File: config.mk
export PLATFORM = asap7
export DESIGN_NAME = uart_rx
export DESIGN_NICKNAME = d
export VERILOG_FILES = /design/src/rtl/uart_pkg.sv /design/src/rtl/uart_rx_sampler.sv /design/src/rtl/uart_rx.sv
export SDC_FILE = /design/constraint.sdc
export NUM_CORES = 1
export LEC_CHECK = 0
export ABC_CLOCK_PERIOD_IN_PS = 623
export BUFFER_PORTS_ARGS = -buffer_cell BUFx2_ASAP7_75t_R
export CORE_ASPECT_RATIO = 0.9
export CORE_UTILIZATION = 30
export CORNER = TC
export CTS_CLUSTER_DIAMETER = 20
export DETAILED_ROUTE_END_ITERATION = 12
export PLACE_DENSITY = 0.59
export SLEW_MARGIN = 40
export SYNTH_ARGS = -nofsm -noshare
export SYNTH_HDL_FRONTEND = slang
export SYNTH_SLANG_ARGS = --single-unit
File: constraint.sdc
# times in ps, capacitances in fF
create_clock -name CLK -period 623 [get_ports CLK]
set_input_delay 124.6 -clock CLK [delete_from_list [all_inputs] [get_ports CLK]]
set_output_delay 124.6 -clock CLK [all_outputs]
set_load 2 [all_outputs]
File: src/rtl/uart_pkg.sv
// Shared definitions for the UART link.
//   rx_state_t     : receiver FSM states
//   PAR_EVEN/ODD   : encodings of the PAR_TYP input
//   DEFAULT_DATA_W : default number of data bits per frame
package uart_pkg;

    typedef enum logic [2:0] {
        IDLE,
        START,
        DATA,
        PARITY,
        STOP,
        DONE
    } rx_state_t;

    localparam logic PAR_EVEN = 1'b0;
    localparam logic PAR_ODD  = 1'b1;

    localparam int unsigned DEFAULT_DATA_W = 8;

endpackage

File: src/rtl/uart_rx_sampler.sv
// Per-bit edge counter with a 3-sample majority vote.
//   clk, rst_n  : receiver clock, asynchronous active-low reset
//   rx_in       : synchronised serial line
//   clear       : first low sample of a frame seen; this cycle is edge 0
//   enable      : a bit period is in progress
//   prescale    : latched oversampling ratio
//   sampled_bit : majority of the three mid-bit samples
//   bit_done    : one-cycle pulse on the last edge of a bit
//   edge_cnt    : position within the current bit
module uart_rx_sampler #(
    parameter int unsigned PRESCALE_W = 6
) (
    input  logic                  clk,
    input  logic                  rst_n,
    input  logic                  rx_in,
    input  logic                  clear,
    input  logic                  enable,
    input  logic [PRESCALE_W-1:0] prescale,
    output logic                  sampled_bit,
    output logic                  bit_done,
    output logic [PRESCALE_W-1:0] edge_cnt
);

    logic [PRESCALE_W-1:0] half;
    logic [PRESCALE_W-1:0] last_edge;
    logic [2:0]            samples;

    assign half = prescale >> 1;

    // Out-of-range ratios fall back to a 32-edge bit so no state can stall.
    always_comb begin
        last_edge = prescale - PRESCALE_W'(1);
        if (prescale == '0 || prescale > PRESCALE_W'(32))
            last_edge = PRESCALE_W'(31);
    end

    assign bit_done = enable && (edge_cnt == last_edge);

    always_ff @(posedge clk or negedge rst_n) begin
        if (!rst_n) begin
            edge_cnt    <= '0;
            samples     <= '0;
            sampled_bit <= 1'b1;
        end else begin
            if (clear)
                edge_cnt <= PRESCALE_W'(1);
            else if (enable)
                edge_cnt <= bit_done ? '0 : edge_cnt + PRESCALE_W'(1);
            else
                edge_cnt <= '0;

            if (enable) begin
                if (edge_cnt == half - PRESCALE_W'(1)) samples[0] <= rx_in;
                if (edge_cnt == half)                  samples[1] <= rx_in;
                if (edge_cnt == half + PRESCALE_W'(1)) samples[2] <= rx_in;
                if (edge_cnt == half + PRESCALE_W'(2))
                    sampled_bit <= (samples[0] & samples[1]) |
                                   (samples[0] & samples[2]) |
                                   (samples[1] & samples[2]);
            end
        end
    end

endmodule

File: src/rtl/uart_rx.sv
// UART receiver: start, DATA_W data bits LSB-first, optional parity, one stop.
//   CLK, RST   : oversampled clock, asynchronous active-low reset
//   RX_IN      : synchronised serial line, idle high
//   PAR_EN     : frame carries a parity bit
//   PAR_TYP    : 0 even, 1 odd parity
//   Prescale   : oversampling ratio (8, 16 or 32)
//   P_DATA     : last error-free byte
//   DATA_VALID : one-cycle strobe, P_DATA updated
//   PAR_ERR    : one-cycle strobe, parity mismatch
//   STP_ERR    : one-cycle strobe, stop bit sampled low
module uart_rx
    import uart_pkg::*;
#(
    parameter int unsigned DATA_W     = DEFAULT_DATA_W,
    parameter int unsigned PRESCALE_W = 6
) (
    input  logic                  CLK,
    input  logic                  RST,
    input  logic                  RX_IN,
    input  logic                  PAR_EN,
    input  logic                  PAR_TYP,
    input  logic [PRESCALE_W-1:0] Prescale,
    output logic [DATA_W-1:0]     P_DATA,
    output logic                  DATA_VALID,
    output logic                  PAR_ERR,
    output logic                  STP_ERR
);

    localparam int unsigned BCW = $clog2(DATA_W);
    localparam logic [BCW-1:0] LAST_BIT = BCW'(DATA_W - 1);

    rx_state_t state, next_state;

    logic                  par_en_q;
    logic                  par_typ_q;
    logic [PRESCALE_W-1:0] prescale_q;
    logic [BCW-1:0]        bit_cnt;
    logic [DATA_W-1:0]     shift_reg;
    logic                  par_armed;

    logic                  start_det;
    logic                  enable;
    logic                  sampled_bit;
    logic                  bit_done;
    logic [PRESCALE_W-1:0] edge_cnt;
    logic                  sample_ready;

    assign start_det    = (state == IDLE || state == DONE) && !RX_IN;
    assign enable       = (state == START) || (state == DATA) ||
                          (state == PARITY) || (state == STOP);
    // First edge at which the registered majority vote of this bit is visible.
    assign sample_ready = (edge_cnt == (prescale_q >> 1) + PRESCALE_W'(3));

    uart_rx_sampler #(
        .PRESCALE_W (PRESCALE_W)
    ) u_sampler (
        .clk         (CLK),
        .rst_n       (RST),
        .rx_in       (RX_IN),
        .clear       (start_det),
        .enable      (enable),
        .prescale    (prescale_q),
        .sampled_bit (sampled_bit),
        .bit_done    (bit_done),
        .edge_cnt    (edge_cnt)
    );

    always_ff @(posedge CLK or negedge RST) begin
        if (!RST) state <= IDLE;
        else      state <= next_state;
    end

    always_comb begin
        next_state = state;
        case (state)
            IDLE:   if (!RX_IN) next_state = START;
            START: begin
                // A high start-bit vote is a glitch; abandon before the bit ends.
                if (sample_ready && sampled_bit) next_state = IDLE;
                else if (bit_done)               next_state = DATA;
            end
            DATA:   if (bit_done && bit_cnt == LAST_BIT)
                        next_state = par_en_q ? PARITY : STOP;
            PARITY: if (bit_done) next_state = STOP;
            STOP:   if (bit_done) next_state = DONE;
            DONE:   next_state = RX_IN ? IDLE : START;
            default: next_state = IDLE;
        endcase
    end

    // Strobes are registered on the STOP->DONE transition so they are high
    // exactly during the DONE cycle.
    always_ff @(posedge CLK or negedge RST) begin
        if (!RST) begin
            par_en_q   <= 1'b0;
            par_typ_q  <= PAR_EVEN;
            prescale_q <= '0;
            bit_cnt    <= '0;
            shift_reg  <= '0;
            par_armed  <= 1'b0;
            P_DATA     <= '0;
            DATA_VALID <= 1'b0;
            PAR_ERR    <= 1'b0;
            STP_ERR    <= 1'b0;
        end else begin
            DATA_VALID <= 1'b0;
            PAR_ERR    <= 1'b0;
            STP_ERR    <= 1'b0;

            if (start_det) begin
                par_en_q   <= PAR_EN;
                par_typ_q  <= PAR_TYP;
                prescale_q <= Prescale;
                bit_cnt    <= '0;
                par_armed  <= 1'b0;
            end

            case (state)
                DATA: if (bit_done) begin
                    shift_reg <= {sampled_bit, shift_reg[DATA_W-1:1]};
                    bit_cnt   <= bit_cnt + BCW'(1);
                end
                PARITY: if (bit_done)
                    par_armed <= sampled_bit != ((^shift_reg) ^ par_typ_q);
                STOP: if (bit_done) begin
                    STP_ERR <= !sampled_bit;
                    PAR_ERR <= par_armed;
                    if (sampled_bit && !par_armed) begin
                        DATA_VALID <= 1'b1;
                        P_DATA     <= shift_reg;
                    end
                end
                default: ;
            endcase
        end
    end

endmodule

File: asap7_excerpts/config.mk
# Some lines of asap7/config.mk
# The design's config.mk overrides what is set with ?=.
export DONT_USE_CELLS          = *x1p*_ASAP7* *xp*_ASAP7*
export DONT_USE_CELLS          += SDF* ICG*
export PLACE_DENSITY ?= 0.60
export MIN_ROUTING_LAYER       ?= M2
export MIN_CLK_ROUTING_LAYER   ?= M4
export MAX_ROUTING_LAYER       ?= M7
File: asap7_excerpts/tech.lef
# Some lines of asap7/lef/asap7_tech_1x_201209.lef
LAYER M2
  TYPE ROUTING ;
  DIRECTION HORIZONTAL ;
  WIDTH 0.018 ;
  PITCH 0.045 0.036 ;
END M2
LAYER M3
  TYPE ROUTING ;
  DIRECTION VERTICAL ;
  PITCH 0.036 ;
  WIDTH 0.018 ;
END M3
LAYER M4
  TYPE ROUTING ;
  DIRECTION HORIZONTAL ;
  PITCH 0.048 ;
  WIDTH 0.024 ;
END M4
LAYER M5
  TYPE ROUTING ;
  DIRECTION VERTICAL ;
  PITCH 0.048 ;
  WIDTH 0.024 ;
END M5
LAYER M6
  TYPE ROUTING ;
  DIRECTION HORIZONTAL ;
  PITCH 0.064 ;
  WIDTH 0.032 ;
END M6
LAYER M7
  TYPE ROUTING ;
  DIRECTION VERTICAL ;
  PITCH 0.064 ;
  WIDTH 0.032 ;
  TYPE ROUTING ;
  DIRECTION VERTICAL ;
END M7
# Some lines of asap7/lef/asap7sc7p5t_28_R_1x_220121a.lef
SITE asap7sc7p5t
  CLASS CORE ;
  SIZE 0.054 BY 0.270 ;
END asap7sc7p5t
File: asap7_excerpts/setRC.tcl
# Some lines of asap7/setRC.tcl
# kohm/um and fF/um, for estimates until the routed wires are extracted.
set_layer_rc -layer M2 -resistance 4.62311E-02 -capacitance 1.84542E-01
set_layer_rc -layer M3 -resistance 3.63251E-02 -capacitance 1.53955E-01
set_layer_rc -layer M4 -resistance 2.03083E-02 -capacitance 1.89434E-01
set_layer_rc -layer M5 -resistance 1.93005E-02 -capacitance 1.71593E-01
set_layer_rc -layer M6 -resistance 1.18619E-02 -capacitance 1.76146E-01
set_layer_rc -layer M7 -resistance 1.25311E-02 -capacitance 1.47030E-01
set_wire_rc -signal -resistance 3.23151E-02 -capacitance 1.73323E-01
set_wire_rc -clock -resistance 5.13971E-02 -capacitance 1.44549E-01
File: asap7_excerpts/cells.lib
/* Excerpt of the cell library that the flow read, with its values unchanged. Cells: for some kinds
   of gate, the type with the most instances after synthesis of run 1. It also covers part of the
   worst setup path after synthesis of run 1. Delay tables are given for some arcs of that path, cut
   to the rows and columns near its slews and loads. All files have the units and conditions of the
   first. Everything else is left out. */
/* asap7/lib/NLDM/asap7sc7p5t_AO_RVT_TT_nldm_211120.lib.gz */
library (asap7sc7p5t_AO_RVT_TT_nldm_211120) {
  delay_model : table_lookup;
  capacitive_load_unit (1,ff);
  leakage_power_unit : "1pW";
  time_unit : "1ps";
  voltage_unit : "1V";
  nom_temperature : 25;
  nom_voltage : 0.7;
  operating_conditions (PVT_0P7V_25C) {
    process : 1;
    temperature : 25;
    voltage : 0.7;
  }
  lu_table_template (delay_template_7x7_x1) {
    variable_1 : input_net_transition;
    variable_2 : total_output_net_capacitance;
  }
  cell (AO211x2_ASAP7_75t_R) {
    area : 0.23328;
    pin (Y) {
      direction : output;
      function : "(A1 * A2) + (B) + (C)";
      timing () {
        related_pin : "A2";
        timing_sense : positive_unate;
        timing_type : combinational;
        cell_fall (delay_template_7x7_x1) {
          index_1 ("5, 10, 20");
          index_2 ("1.44, 2.88, 5.76");
          values ( \
            "23.9478, 27.4083, 33.1295", \
            "25.2413, 28.7079, 34.4342", \
            "27.4297, 30.8908, 36.6227" \
          );
        }
      }
    }
    pin (A1) {
      direction : input;
      capacitance : 0.904652;
    }
    pin (A2) {
      direction : input;
      capacitance : 0.85239;
    }
    pin (B) {
      direction : input;
      capacitance : 0.820134;
    }
    pin (C) {
      direction : input;
      capacitance : 0.859869;
    }
  }
}
/* asap7/lib/NLDM/asap7sc7p5t_INVBUF_RVT_TT_nldm_220122.lib.gz */
library (asap7sc7p5t_INVBUF_RVT_TT_nldm_211120) {
  lu_table_template (delay_template_7x7_x1) {
    variable_1 : input_net_transition;
    variable_2 : total_output_net_capacitance;
  }
  cell (BUFx3_ASAP7_75t_R) {
    area : 0.08748;
    pin (Y) {
      direction : output;
      function : "A";
      timing () {
        related_pin : "A";
        timing_sense : positive_unate;
        timing_type : combinational;
        cell_fall (delay_template_7x7_x1) {
          index_1 ("5, 10, 20");
          index_2 ("5.76, 11.52");
          values ( \
            "22.6254, 29.2754", \
            "24.3236, 30.9962", \
            "27.9728, 34.4761" \
          );
        }
      }
    }
    pin (A) {
      direction : input;
      capacitance : 0.62959;
    }
  }
  cell (INVx1_ASAP7_75t_R) {
    area : 0.04374;
    leakage_power () {
      value : 51.1588;
    }
    pin (Y) {
      direction : output;
      function : "!A";
    }
    pin (A) {
      direction : input;
      capacitance : 0.619928;
    }
  }
  cell (INVx4_ASAP7_75t_R) {
    area : 0.08748;
    pin (Y) {
      direction : output;
      function : "!A";
      timing () {
        related_pin : "A";
        timing_sense : negative_unate;
        timing_type : combinational;
        cell_fall (delay_template_7x7_x1) {
          index_1 ("40, 80, 160");
          index_2 ("2.88, 5.76, 11.52");
          values ( \
            "12.6876, 17.405, 24.3913", \
            "16.5167, 23.0462, 32.7445", \
            "21.3209, 30.2569, 43.6063" \
          );
        }
      }
    }
    pin (A) {
      direction : input;
      capacitance : 2.33645;
    }
  }
}
/* asap7/lib/NLDM/asap7sc7p5t_OA_RVT_TT_nldm_211120.lib.gz */
library (asap7sc7p5t_OA_RVT_TT_nldm_211120) {
  lu_table_template (delay_template_7x7_x1) {
    variable_1 : input_net_transition;
    variable_2 : total_output_net_capacitance;
  }
  cell (OA21x2_ASAP7_75t_R) {
    area : 0.10206;
    pin (Y) {
      direction : output;
      function : "(A1 * B) + (A2 * B)";
      timing () {
        related_pin : "A1";
        timing_sense : positive_unate;
        timing_type : combinational;
        cell_fall (delay_template_7x7_x1) {
          index_1 ("10, 20");
          index_2 ("1.44, 2.88");
          values ( \
            "25.1168, 28.5936", \
            "27.6404, 31.1131" \
          );
        }
      }
    }
    pin (A1) {
      direction : input;
      capacitance : 0.554684;
    }
    pin (A2) {
      direction : input;
      capacitance : 0.584891;
    }
    pin (B) {
      direction : input;
      capacitance : 0.572654;
    }
  }
}
/* asap7/lib/NLDM/asap7sc7p5t_SEQ_RVT_TT_nldm_220123.lib */
library (asap7sc7p5t_SEQ_RVT_TT_nldm_220123) {
  lu_table_template (delay_template_7x7) {
    variable_1 : input_net_transition;
    variable_2 : total_output_net_capacitance;
  }
  cell (DFFASRHQNx1_ASAP7_75t_R) {
    area : 0.37908;
    leakage_power () {
      value : 288.555;
    }
    pin (QN) {
      direction : output;
      function : "IQN";
      timing () {
        related_pin : "CLK";
        timing_sense : non_unate;
        timing_type : rising_edge;
        cell_rise (delay_template_7x7) {
          index_1 ("5, 10");
          index_2 ("5.76, 11.52, 23.04");
          values ( \
            "79.1087, 103.387, 149.391", \
            "80.8384, 105.117, 151.12" \
          );
        }
      }
    }
    pin (CLK) {
      direction : input;
      capacitance : 0.462899;
    }
    pin (D) {
      direction : input;
      capacitance : 0.561679;
    }
    pin (RESETN) {
      direction : input;
      capacitance : 0.73979;
    }
    pin (SETN) {
      direction : input;
      capacitance : 1.07945;
    }
    ff (IQN,IQNN) {
      clear : "!SETN";
      clocked_on : "CLK";
      next_state : "!D";
      preset : "!RESETN";
    }
  }
}
/* asap7/lib/NLDM/asap7sc7p5t_SIMPLE_RVT_TT_nldm_211120.lib.gz */
library (asap7sc7p5t_SIMPLE_RVT_TT_nldm_211120) {
  lu_table_template (delay_template_7x7_x1) {
    variable_1 : input_net_transition;
    variable_2 : total_output_net_capacitance;
  }
  cell (NOR2x1_ASAP7_75t_R) {
    area : 0.08748;
    leakage_power () {
      value : 82.0628;
    }
    pin (Y) {
      direction : output;
      function : "(!A * !B)";
    }
    pin (A) {
      direction : input;
      capacitance : 1.00136;
    }
    pin (B) {
      direction : input;
      capacitance : 1.01718;
    }
  }
  cell (OR4x2_ASAP7_75t_R) {
    area : 0.11664;
    pin (Y) {
      direction : output;
      function : "(A) + (B) + (C) + (D)";
      timing () {
        related_pin : "D";
        timing_sense : positive_unate;
        timing_type : combinational;
        cell_fall (delay_template_7x7_x1) {
          index_1 ("5, 10, 20, 40");
          index_2 ("1.44, 2.88, 5.76");
          values ( \
            "45.4296, 50.1401, 57.5439", \
            "46.4845, 51.2015, 58.6112", \
            "48.3462, 53.0483, 60.4721", \
            "51.7087, 56.423, 63.8221" \
          );
        }
      }
    }
    pin (A) {
      direction : input;
      capacitance : 0.594252;
    }
    pin (B) {
      direction : input;
      capacitance : 0.551577;
    }
    pin (C) {
      direction : input;
      capacitance : 0.548324;
    }
    pin (D) {
      direction : input;
      capacitance : 0.565738;
    }
  }
}
The excerpt's cells in the synthesized netlist of run 1
Instances and area: DFFASRHQNx1 (number 44, area of all instances 16.680 um2); INVx1 (number 33, area of all instances 1.443 um2); NOR2x1 (number 24, area of all instances 2.100 um2); OA21x2 (number 23, area of all instances 2.347 um2); AO211x2 (number 3, area of all instances 0.700 um2); BUFx3 (number 3, area of all instances 0.262 um2); OR4x2 (number 1, area of all instances 0.117 um2); INVx4 (number 1, area of all instances 0.087 um2); types not in the excerpt (33) (number 180, area of all instances 20.266 um2); all cells (number 312, area of all instances 44.002 um2).

Worst setup path after synthesis of run 1, arc by arc
Ideal clock, no wire load.

Path kind: reg2reg. Launch clock arrival: 0.0 ps.

Arcs: DFFASRHQNx1 (timing arc CLK -> QN, transitions rise -> rise, input transition 0.0 ps, load capacitance 6.15 fF, cell delay 79.0 ps); INVx4 (timing arc A -> Y, transitions rise -> fall, input transition 66.5 ps, load capacitance 3.23 fF, cell delay 15.9 ps); OR4x2 (timing arc D -> Y, transitions fall -> fall, input transition 18.5 ps, load capacitance 0.88 fF, cell delay 46.2 ps); AO221x1 (timing arc A2 -> Y, transitions fall -> fall, input transition 15.0 ps, load capacitance 1.76 fF, cell delay 36.8 ps); AO211x2 (timing arc A2 -> Y, transitions fall -> fall, input transition 19.1 ps, load capacitance 1.70 fF, cell delay 27.9 ps); AO211x2 (timing arc B -> Y, transitions fall -> fall, input transition 11.7 ps, load capacitance 1.18 fF, cell delay 24.7 ps); BUFx3 (timing arc A -> Y, transitions fall -> fall, input transition 9.9 ps, load capacitance 6.91 fF, cell delay 25.6 ps); OA21x2 (timing arc A1 -> Y, transitions fall -> fall, input transition 20.0 ps, load capacitance 1.13 fF, cell delay 26.9 ps); AOI21x1 (timing arc B -> Y, transitions fall -> rise, input transition 11.2 ps, load capacitance 0.56 fF, cell delay 11.5 ps).

Data arrival time: 294.5 ps. Required time: 597.3 ps. Path slack: 302.8 ps.

==> results, run 1 <==
- The flow ran to the end, and the final reports show no timing, DRC or antenna violations.
- Of the total power, the share spent switching nets is 0.438.
- For this run, the number of Yosys warnings is 1.
- The count of max-cap constraint violations is 0.
- The total congestion overflow after global routing is 0.
- Port buffering added 21 buffers.
- Setup total negative slack on the finished layout was measured at 0 ps.
- The H-tree was split into 2 levels.
- The synthesized flop and latch total is 44.
- After technology mapping, the gate count stands at approximately 310.
- The detail-routed via count per cell is 6.37.
- TritonCTS built the clock tree.
- The classification of the worst setup path is reg2reg.
- Of the post-synthesis cell area, the dominant cell type holds 0.379.
- The number of gates given a new drive strength after cts is 0.
- The die span in x is 14.8 um.
- Cell internal power was estimated by the tool at 0.000278 W.
- The highest net fanout along the worst path is 16.
- The post-synth design cell area is ~44 um^2.
- The fraction of the yosys area taken by sequential cells is 0.379.
- Summing internal, switching and leakage power gives slightly below 0.0005 W.
- The longest clock path from root to sink contains 2 buffers.
- The fraction of final layout cells with drive strength greater than 1 is 0.313.
- The die height is 13.5 um.
- The number of distinct standard cells referenced by the synthesized netlist is 41.
- 22 I/O pins were placed.
- The endpoint class of the critical path is a flop.
- For the worst setup path, the data required time is 676 ps.
- The core outline area is 144 um^2.
- The kind of path behind the tightest hold check is reg2reg.
- Setup repair after global routing left no endpoint under its margin.
- Entering global routing, the biggest net connects 19 pins.
- The instance count after placement with tap cells included is 447.
- The average detailed-routed wire length per instance is 1.71 um.
- The number of global-route vias before repair came to 2712.
- The worst clock skew is 3.96 ps.
- The first routing iteration left 36 violations.
- The share of the cycle needed by the critical path after routing is 0.643.
- The library cell with the largest summed area after synthesis is DFFASRHQNx1_ASAP7_75t_R.
- The CTS buffer count is 5.
- The starting density of the core is 0.306.
- In this run the remaining antenna-violating nets after routing total 0.
- For this run, design rule violations remaining after detail routing come to 0.
- 0 antenna diodes ended up in the layout.
- Of the total power, combinational logic draws 0.582.
- The clock tree root driver cell is BUFx4_ASAP7_75t_R.
- In the synthesized netlist the async set-or-reset flop fraction comes to 1.00.
- The most used flip-flop cell after synthesis is DFFASRHQNx1_ASAP7_75t_R.
- In the global route stage, overall resource usage came out at 0.0500.
- The final number of hold-violating endpoints came to 0.
- The worst setup slack after placement is 232 ps.
- The clock reaches the later pin of the worst-skew pair after 59 ps.
- The number of post-CTS setup repair buffers is 0.
- The largest voltage drop on the vdd net is about 1900 uV.
- The max-slew violation count is 0.
- The estimated wirelength of the detail-placed design is 613 um.
- The final non-filler cell total is around 460.
- Each instance of the synthesized netlist takes up on average roughly 0.14 um^2.
- The proportion of power drawn by flip-flops and latches is 0.321.
- The clock net in this run drives a total of 44 sinks.
- Among all cell types in the netlist, the one instantiated most often is DFFASRHQNx1_ASAP7_75t_R.
- The area growth from synthesis to layout is 12.3%.
- The share of total power dissipated in the clock network is 0.098.
- In this run the power density over the cells is 10000 mW/mm^2.
- After clock tree synthesis, the clock-pin slew on the worst setup and hold paths is 29 ps.
- The switching power total is between 0.0002 and 0.00025 W.
- In the final design database the tool counted 381 nets.
- Buffers inserted to repair hold after CTS numbered 0.
- The length of the first detailed-routing pass in iterations is 3.
- Timing would allow up to around 2.5 GHz.
- The wire length of the first global-routing pass is 1290 um.
- The analysis attributes to cell leakage a power of 34.3 nW.
- The minimum clock period after layout is between 400 and 500 ps.
- The final layout contains routed wiring with a total length of between 700 and 800 um.
- The endpoint arrival time on the critical path is ~450 ps.
- The slew at the pin with the worst max-slew slack is 143 ps.
- The floorplan step defined a die boundary enclosing 199 um^2.
- Setup violations remaining at the end of the flow were counted as 0.
- The congestion estimate from routability-driven global placement came to 0.514.
- In this run the core area contains 42 standard-cell rows.
- The routed layout has 2897 vias.
- Headroom to the max-slew limit came out at 0.554.
- STA classifies the critical path startpoint as a flop.
- Counting instances in the post-synthesis netlist gives the leading cell types as DFFASRHQNx1_ASAP7_75t_R, INVx1_ASAP7_75t_R, NOR2x1_ASAP7_75t_R.
- By area the synthesized netlist is led by DFFASRHQNx1_ASAP7_75t_R, XNOR2x2_ASAP7_75t_R, AOI21x1_ASAP7_75t_R.
- The smallest setup slack after layout is roughly 220 ps.
-- stage by stage --
| stage | area (um^2) | hold WS [ps] | util |
|---|---|---|---|
| 6_report | 49.4 | 67.2 | 0.343 |
| 4_1_cts | 49.4 | 67.2 | 0.343 |
| 5_1_grt | 49.4 | 65.6 | 0.343 |
| 3_3_place_gp | 47.9 | 68.0 | 0.333 |
| 2_1_floorplan | 45.9 | 65.2 | - |
| 3_5_place_dp | 48.6 | 69.3 | 0.338 |
-- routing by layer --
metal	vias up	routed length (um)	share of wire	global-route usage
M5	0	14	0.018	0.00964
M6	0	0	0	0
M7	-	0	0	0
M1	1128	-	-	-
M4	19	44	0.056	0.0148
M3	104	391	0.50	0.0986
M2	1646	329	0.42	0.121
-- area by class of cell --
type / instances / area, um^2
Inverter: 36 / 1.65
Tap cell: 84 / 2.45
Sequential cell: 44 / 16.7
Multi-Input combinational cell: 214 / 23.7
Clock inverter: 3 / 0.277
Timing Repair Buffer: 25 / 2.20
Fill cell: 697 / 94.5
Clock buffer: 5 / 0.510
Tie cell: 44 / 1.92
-- cell families (layout without fill, tap and decap cells) --
group | after synthesis | after routing | share of synthesized area
xor gates and xnor gates | 26 | 26 | 0.0954
other | 1 | 44 | 0.000994
adders and majority gates | 1 | 1 | 0.00298
and+or+nand+nor | 102 | 102 | 0.217
buffers and inverters | 53 | 69 | 0.0812
AOI/OAI and AO/OA | 85 | 85 | 0.223
DFF | 44 | 44 | 0.379
-- layout by cell type (no fill, tap or decap), types with 3 or more instances in the layout --
cell and n:
DFFASRHQNx1_ASAP7_75t_R 44, TIEHIx1_ASAP7_75t_R 44, INVx1_ASAP7_75t_R 33, NOR2x1_ASAP7_75t_R 24
OA21x2_ASAP7_75t_R 23, AOI21x1_ASAP7_75t_R 21, BUFx2_ASAP7_75t_R 21, AO21x1_ASAP7_75t_R 19
XNOR2x2_ASAP7_75t_R 19, OR3x1_ASAP7_75t_R 16, AND2x2_ASAP7_75t_R 15, NAND2x1_ASAP7_75t_R 11
AND3x1_ASAP7_75t_R 10, AND4x1_ASAP7_75t_R 6, XOR2x2_ASAP7_75t_R 5, OR4x1_ASAP7_75t_R 5
OR2x2_ASAP7_75t_R 5, BUFx4_ASAP7_75t_R 5, AO221x1_ASAP7_75t_R 4, AO32x1_ASAP7_75t_R 3
AO211x2_ASAP7_75t_R 3, AOI211x1_ASAP7_75t_R 3, OA211x2_ASAP7_75t_R 3, BUFx6f_ASAP7_75t_R 3
-- critical path, cell delays in order (launching register included) --
cell and delay, ps:
DFFASRHQNx1_ASAP7_75t_R 122, AND4x1_ASAP7_75t_R 51, XNOR2x2_ASAP7_75t_R 40, AND3x4_ASAP7_75t_R 30, AOI211x1_ASAP7_75t_R 18, OA21x2_ASAP7_75t_R 40, AND4x1_ASAP7_75t_R 71, AOI21x1_ASAP7_75t_R 18
-- path summary, 6_finish.rpt --
kind,from,to,slack [ps],cells after the start
max,prescale_q[1]$_DFFE_PN0P_,P_DATA[6]$_DFFE_PN0P_,222,7
min reg2reg,shift_reg[5]$_DFFE_PN0P_,P_DATA[5]$_DFFE_PN0P_,67,1
min in group asynchronous,RST,P_DATA[3]$_DFFE_PN0P_,67,1
min,shift_reg[5]$_DFFE_PN0P_,P_DATA[5]$_DFFE_PN0P_,67,1
max reg2reg,prescale_q[1]$_DFFE_PN0P_,P_DATA[6]$_DFFE_PN0P_,222,7
max in group asynchronous,RST,u_sampler.sampled_bit$_DFFE_PN1P_,479,2
-- power by group through the flow --
stage	Sequential, W	Clock, W	Combinational [W]
global placement	0.000160	0	0.000280
detailed placement	0.000161	0	0.000287
CTS	0.000159	0.0000493	0.000287
finish	0.000159	0.0000485	0.000288
floorplan	0.000133	0	0.000292
global route	0.000163	0.0000518	0.000301
Note: power is estimated with default switching activity, not from simulation.
==> inputs of run 2 (changes only) <==
--- a/config.mk
+++ b/config.mk
@@ -5,14 +5,14 @@
 export SDC_FILE = /design/constraint.sdc
 export NUM_CORES = 1
 export LEC_CHECK = 0
-export ABC_CLOCK_PERIOD_IN_PS = 623
+export ABC_CLOCK_PERIOD_IN_PS = 330
 export BUFFER_PORTS_ARGS = -buffer_cell BUFx2_ASAP7_75t_R
 export CORE_ASPECT_RATIO = 0.9
 export CORE_UTILIZATION = 30
 export CORNER = TC
 export CTS_CLUSTER_DIAMETER = 20
 export DETAILED_ROUTE_END_ITERATION = 12
-export PLACE_DENSITY = 0.59
+export PLACE_DENSITY = 0.61
 export SLEW_MARGIN = 40
 export SYNTH_ARGS = -nofsm -noshare
 export SYNTH_HDL_FRONTEND = slang
==> constraint.sdc (replaced) <==
# times in ps, capacitances in fF
create_clock -name CLK -period 330 [get_ports CLK]
set_input_delay 66 -clock CLK [delete_from_list [all_inputs] [get_ports CLK]]
set_output_delay 66 -clock CLK [all_outputs]
set_load 2 [all_outputs]
==> run 2 against run 1 <==
Sequential share of layout area fell by 1.9 points. Global-route usage rose by 0.090 points. Utilization rose by 2.1 points. Sequential cell count did not move. Combinational power rose by 130%. Worst hold slack got worse by 62 ps. Final cell count rose by 6.8%. Register-to-register slack got worse by 220 ps. Clock skew rose by 0.94 ps. Die area did not move. Largest power group unchanged.
==> results, run 2 (synthesized netlist as in run 1, its figures left out) <==
- For this run, global-route usage on M2 was measured as 0.124.
- The clock insertion delay at the later pin of the skew report is 59 ps.
- The global-route M4 utilization is 0.0143.
- The longest clock path from root to sink contains 2 buffers.
- The number of global-route vias before repair came to 2762.
- The share of total power dissipated in sequential elements is 0.253.
- Summing over every cut layer, the via total after detailed routing is 3068.
- The total power draw is 0.00101 W.
- The finished layout holds 486 standard cells, fillers aside.
- The clock tree root driver cell is BUFx4_ASAP7_75t_R.
- Counting tap cells, the placed design contains a total of 467 instances.
- The die span in x is 14.8 um.
- TritonCTS built the clock tree.
- The number of remaining DRC errors is 0.
- The power density over the cells is 19300 mW/mm^2.
- For this design, the sink count on the clock tree is 44.
- At the worst endpoint, the required time is about 380 ps.
- 22 I/O pins were placed.
- The internal cell power is 0.000598 W.
- The busiest layer in global routing is M2.
- The path class of the tightest hold or removal check is in2async.
- The estimated wirelength of the detail-placed design is roughly 610 um.
- For this run, the top clock speed supported by timing is 3.04 GHz.
- The first global-routing pass estimated approximately 1300 um of wire.
- Of the cells placed in the final design, the portion with a size suffix greater than 1 is 0.368.
- In this run, the number of DRC markers left after iteration 0 of detailed routing was 65.
- Row generation in the floorplan step produced 42 rows.
- The count of cells along the worst register-to-register path is 8.
- The dominant cell type by count on the critical path is BUFx6f_ASAP7_75t_R.
- Entering global routing, the biggest net connects 34 pins.
- In this run the static leakage power is 39.1 nW.
- The length of the first detailed-routing pass in iterations is 3.
- The signal on the critical path passes through BUFx6f, OR4x1, AO221x1, AOI211x1, OA21x2, AND4x1, BUFx6f, AOI21x1.
- The die footprint is around 200 um^2.
- The endpoint identified for the worst register-to-register timing path is P_DATA[5]$_DFFE_PN0P_.
- The type of origin of the critical path is a flop.
- At the end of the flow, the number of nets in the layout was 413.
- Of the total power, the clock network draws 0.091.
- The aggregate global-route resource usage is 0.0509.
- Routability-driven placement finished with a final weighted congestion of 0.531.
- The worst setup path is captured at a flop.
- 0 antenna diodes ended up in the layout.
- The worst register-to-register path begins at prescale_q[3]$_DFFE_PN0P_.
- In the layout the commonest cells are DFFASRHQNx1_ASAP7_75t_R, TIEHIx1_ASAP7_75t_R, INVx1_ASAP7_75t_R.
- CTS built an H-tree with a depth of 2.
- The count of port buffers added during placement is 21.
- The critical path's slowest cell is DFFASRHQNx1_ASAP7_75t_R.
- In this run the tightest slew margin relative to its limit is 0.642.
- Across the run, the number of max-cap violations was 0.
- The minimum clock period after layout is around 330 ps.
- The largest stage delay on the critical path is a little under 80 ps.
- The switching power total is a little over 0.0004 W.
- The worst hold margin is between 4 and 5 ps.
- The share of the cycle needed by the critical path after routing is 0.998.
- The setup-violating endpoint count in the final report is 0.
- The count of hold buffers inserted by post-cts repair is 0.
- The flow ran to the end, and the final reports show no timing, DRC or antenna violations.
- The classification of the worst setup path is reg2reg.
- Setup repair after global routing could not meet its margin everywhere.
- The detail-routed via count per cell is between 6 and 7.
- The number of antenna-violating nets in the routed design is 0.
- The clock transition at the registers of the reported paths is ~26 ps.
- Of the total power, combinational logic draws 0.656.
- The starting density of the core is 0.306.
- In this run the worst path has a maximum fanout of 8.
- The fraction of power spent switching nets is 0.408.
- After detailed routing, the average wire length per cell comes to 1.61 um.
- From synthesis to final layout, the design area changed by 19.1%.
- The worst clock skew is 4.90 ps.
- After floorplanning, the core was sized to cover 144 um^2.
- Setup slack on the worst reg-to-reg path comes out at 0.7 ps.
- The die is 13.5 um tall.
- The max-slew violation count was 0.
- The slew at the pin with the worst max-slew slack is 114 ps.
- For this run, global-route usage on M3 was measured as 0.0984.
- The largest voltage drop on the vdd net is ~4800 uV.
- STA puts the critical path data arrival time at 380 ps.
- Wires add up to 783 um.
- Summed over all layers, the global routing overflow is 0.
- The final number of hold-violating endpoints is 0.
- In this run, CTS created clock tree buffers numbering 5.
## run 2: final cells by class
cell class	instances	area, um^2
clock buffer	7	0.787
inverter	36	1.66
fill	719	91.5
tap	84	2.45
timing repair buffer	56	5.09
tie	44	1.92
sequential	44	16.7
multi-input combinational	215	23.8
## run 2: worst max-delay path, delay by kind of cell, from the launching register on
kind                   cells  cell delay [ps]
AND/OR/NAND/NOR            2               75
buffers and inverters      2               55
AO/OA/AOI/OAI              4              110
flip-flops                 1               78
## run 2: repair_timing
item                                   4_1_cts  5_1_grt
endpoints found under the hold margin        0        0
setup endpoints to repair                   25       30
cloned                                       1        0
gates resized for setup                      0        2
setup buffers                                9        2
pin swaps                                    8        8
## run 2: per-layer routing
metal	share of wire	vias to the layer above	wire length (um)
M7	0	-	0
M4	0.069	17	54
M6	0	0	0
M2	0.42	1726	328
M1	-	1193	-
M3	0.49	132	383
M5	0.020	0	16
## run 2: how the worst max path moves through the flow
stage                                  to  slack [ps]                       startpoint
CTS                 P_DATA[5]$_DFFE_PN0P_         0.3        prescale_q[2]$_DFFE_PN0P_
floorplan           P_DATA[2]$_DFFE_PN0P_          10  u_sampler.edge_cnt[0]$_DFF_PN0_
finish              P_DATA[5]$_DFFE_PN0P_         0.7        prescale_q[3]$_DFFE_PN0P_
detailed placement   bit_cnt[1]$_DFF_PN0_          -8        prescale_q[2]$_DFFE_PN0P_
global placement     bit_cnt[1]$_DFF_PN0_          -2        prescale_q[2]$_DFFE_PN0P_
global route        P_DATA[5]$_DFFE_PN0P_         -11        prescale_q[2]$_DFFE_PN0P_
## run 2: power by group through the flow
stage | Combinational (W) | Clock (W) | Sequential [W]
finish | 0.000663 | 0.0000920 | 0.000256
detailed placement | 0.000629 | 0 | 0.000262
global route | 0.000697 | 0.0000983 | 0.000261
floorplan | 0.000552 | 0 | 0.000250
CTS | 0.000657 | 0.0000944 | 0.000257
global placement | 0.000626 | 0 | 0.000260
## run 2: through the flow
stage           util  setup WS [ps]  setup TNS (ps)  cell area (um^2)
4_1_cts        0.363          0.345               0              52.2
6_report       0.364          0.715               0              52.4
3_3_place_gp   0.351          -2.45           -17.8              50.4
5_1_grt        0.364          -11.2            -178              52.4
2_1_floorplan      -           9.75               0              45.9
3_5_place_dp   0.351          -8.41           -96.1              50.4
==> inputs of run 3 (changes only) <==
--- a/config.mk
+++ b/config.mk
@@ -13,6 +13,7 @@
 export CTS_CLUSTER_DIAMETER = 20
 export DETAILED_ROUTE_END_ITERATION = 12
 export PLACE_DENSITY = 0.61
+export RECOVER_POWER = 25
 export SLEW_MARGIN = 40
 export SYNTH_ARGS = -nofsm -noshare
 export SYNTH_HDL_FRONTEND = slang
==> run 3 against run 2 <==
Register-to-register slack about the same. Worst hold slack lost 0.12 ps. Critical endpoint unchanged. Sequential cell count did not move. Critical path depth is the same. Critical path type unchanged. Fmax did not move.
==> results, run 3 (synthesized netlist as in run 1, its figures left out) <==
- The total congestion overflow after global routing is 0.
- The clock reaches the later pin of the worst-skew pair after 59 ps.
- The estimated wirelength of the detail-placed design is 609 um.
- For this run, the share of the core covered by cells in the final layout is 0.364.
- The headroom to the max-slew limit is 0.512.
- The smallest setup slack after layout is between 0.7 and 0.8 ps.
- Setup repair after global routing could not meet its margin everywhere.
- The worst setup path startpoint is prescale_q[3]$_DFFE_PN0P_.
- The final number of hold-violating endpoints is 0.
- During I/O placement, the number of pins put on the boundary was 22.
- The minimum clock period after layout is 329 ps.
- Timing analysis after detailed placement gives a worst setup slack of -8.41 ps.
- The classification of the worst setup path is reg2reg.
- The power density over the cells is 19300 mW/mm^2.
- In the final routing, the length of wire on M2 measures 328 um.
- The type of origin of the critical path is a flop.
- The share of the cycle needed by the critical path after routing is 0.998.
- The TritonCTS clock tree is done.
- The tightest min-delay check is of the in2async type.
- The critical path goes through BUFx6f, OR4x1, AO221x1, AOI211x1, OA21x2, AND4x1, BUFx6f, AOI21x1.
- The count of max-cap constraint violations is 0.
- Hold is met by 4.79 ps.
- The final estimated routing congestion in global placement is 0.531.
- For the worst setup path, the data arrival time is around 380 ps.
- The clock net in this run drives a total of 44 sinks.
- The flow ran to the end, and the final reports show no timing, DRC or antenna violations.
- The dominant cell type by count on the critical path is BUFx6f_ASAP7_75t_R.
- The number of nets in the finished design is between 400 and 500.
- The first global-routing pass estimated 1310 um of wire.
- The clock tree root driver cell is BUFx4_ASAP7_75t_R.
- The critical register-to-register path startpoint is prescale_q[3]$_DFFE_PN0P_.
- The upper clock frequency limit is 3.04 GHz.
- Along the worst path, the maximum fanout reaches 8.
- The starting density of the core is 0.306.
- Summed over all nets, wire length on M3 after detailed routing comes to 383 um.
- Entering global routing, the biggest net connects 34 pins.
- The M4 wirelength from detailed routing is between 50 and 60 um.
- The slowest stage of the critical path belongs to the cell DFFASRHQNx1_ASAP7_75t_R.
- The count of port buffers added during placement is 21.
- The library cells used most frequently in the layout, excluding fill and tap cells, are DFFASRHQNx1_ASAP7_75t_R, TIEHIx1_ASAP7_75t_R, INVx1_ASAP7_75t_R.
- STA classifies the critical path endpoint as a flop.
- Setup violations remaining at the end of the flow were counted as 0.
- The die is around 15 um wide.
- The reported leakage power is 39.0 nW.
- The clock transition at the registers of the reported paths is 26 ps.
- The total routed wirelength is 783 um.
- The area growth from synthesis to layout is 19.1%.
- The core region is 144 um^2.
- The die height is 13.5 um.
- Buffers inserted to repair hold after CTS numbered 0.
- The floorplan has 42 rows.
- The detail-routed via count per cell is about 6.3.
- The required arrival time at the worst endpoint is around 380 ps.
- The H-tree generated during clock tree synthesis spans 2 levels.
- The count of filler cells inserted in the layout is 720.
- The number of antenna-violating nets in the routed design is 0.
- The floorplan step defined a die boundary enclosing 199 um^2.
- The max-slew violation count was 0.
- For this run, the total global-route usage over all layers was measured as 0.0509.
- The first detailed-routing pass took 3 iterations.
- 0 antenna diodes ended up in the layout.
- The CTS buffer count is 5.
- For the final database, setup skew stands at 4.90 ps.
- For the pin with the worst max-slew slack, the measured transition is 156 ps.
- VDD sags by at most slightly below 5000 uV.
- The largest stage delay on the critical path is between 70 and 80 ps.
- Dividing the detail-routed wire length by the instance count gives roughly 1.6 um.
- The largest buffer count on any clock path is 2.
- The starting DRC count in detailed routing is 65.
- The number of remaining DRC errors is 0.
- The number of global-route vias before repair is 2762.
- In the final layout, the share of cells above drive strength 1 is 0.368.
- The routed via count is 3068.
[run 3: cell count changes in the layout (fill, tap and decap cells not counted)]
cell / previous run / this run
BUFx2_ASAP7_75t_R: 22 / 23
BUFx3_ASAP7_75t_R: 26 / 25
[run 3: final cells by class]
type                       instances  area (um^2)  area share
sequential                        44         16.7       0.318
timing repair buffer              56         5.07      0.0968
multi-input combinational        215         23.8       0.455
clock buffer                       7        0.787      0.0150
inverter                          36         1.66      0.0317
tap                               84         2.45      0.0467
tie                               44         1.92      0.0367
[run 3: metrics by stage]
step | cells | cell area, um^2 | TNS [ps] | total power (W)
2_1_floorplan | 355 | 45.9 | 0 | 0.000802
3_3_place_gp | 467 | 50.4 | -17.8 | 0.000886
3_5_place_dp | 467 | 50.4 | -96.1 | 0.000890
4_1_cts | 484 | 52.2 | 0 | 0.00101
5_1_grt | 486 | 52.4 | -178 | 0.00106
6_report | 486 | 52.4 | 0 | 0.00101
[run 3: worst paths after layout]
kind                                             end  slack, ps  cells past startpoint
max in group asynchronous       bit_cnt[0]$_DFF_PN0_        214                      2
min in group CLK           prescale_q[4]$_DFFE_PN0P_         24                      2
hold reg to reg                P_DATA[0]$_DFFE_PN0P_         66                      1
setup reg to reg               P_DATA[5]$_DFFE_PN0P_        0.7                      8
setup / recovery               P_DATA[5]$_DFFE_PN0P_        0.7                      8
hold / removal                     PAR_ERR$_DFF_PN0_          5                      1
[run 3: power breakdown]
part / internal, W / leakage (nW) / switching (W)
Combinational: 0.000359 / 31.3 / 0.000304
Sequential: 0.000196 / 6.77 / 0.0000600
Clock: 0.0000432 / 0.972 / 0.0000488
Total: 0.000598 / 39.0 / 0.000413
[run 3: critical path, delay by kind of cell, from the launching register on]
kind,cells,cell delay [ps]
AOI/OAI and AO/OA,4,110
DFF,1,78
and+or+nand+nor,2,75
buffers and inverters,2,55
[run 3: layer usage]
layer | vias up | share of wire | track usage
M3 | 132 | 0.49 | 0.0984
M5 | 0 | 0.020 | 0.0128
M1 | 1193 | - | -
M2 | 1726 | 0.42 | 0.124
M6 | 0 | 0 | 0
M7 | - | 0 | 0
M4 | 17 | 0.069 | 0.0143
[run 3: repair_timing]
| item | in CTS | in global routing |
|---|---|---|
| cloned | 1 | 0 |
| setup endpoints to repair | 25 | 30 |
| pin swaps | 8 | 8 |
| setup buffers | 9 | 2 |
| gates resized for setup | 0 | 2 |
| endpoints found under the hold margin | 0 | 0 |
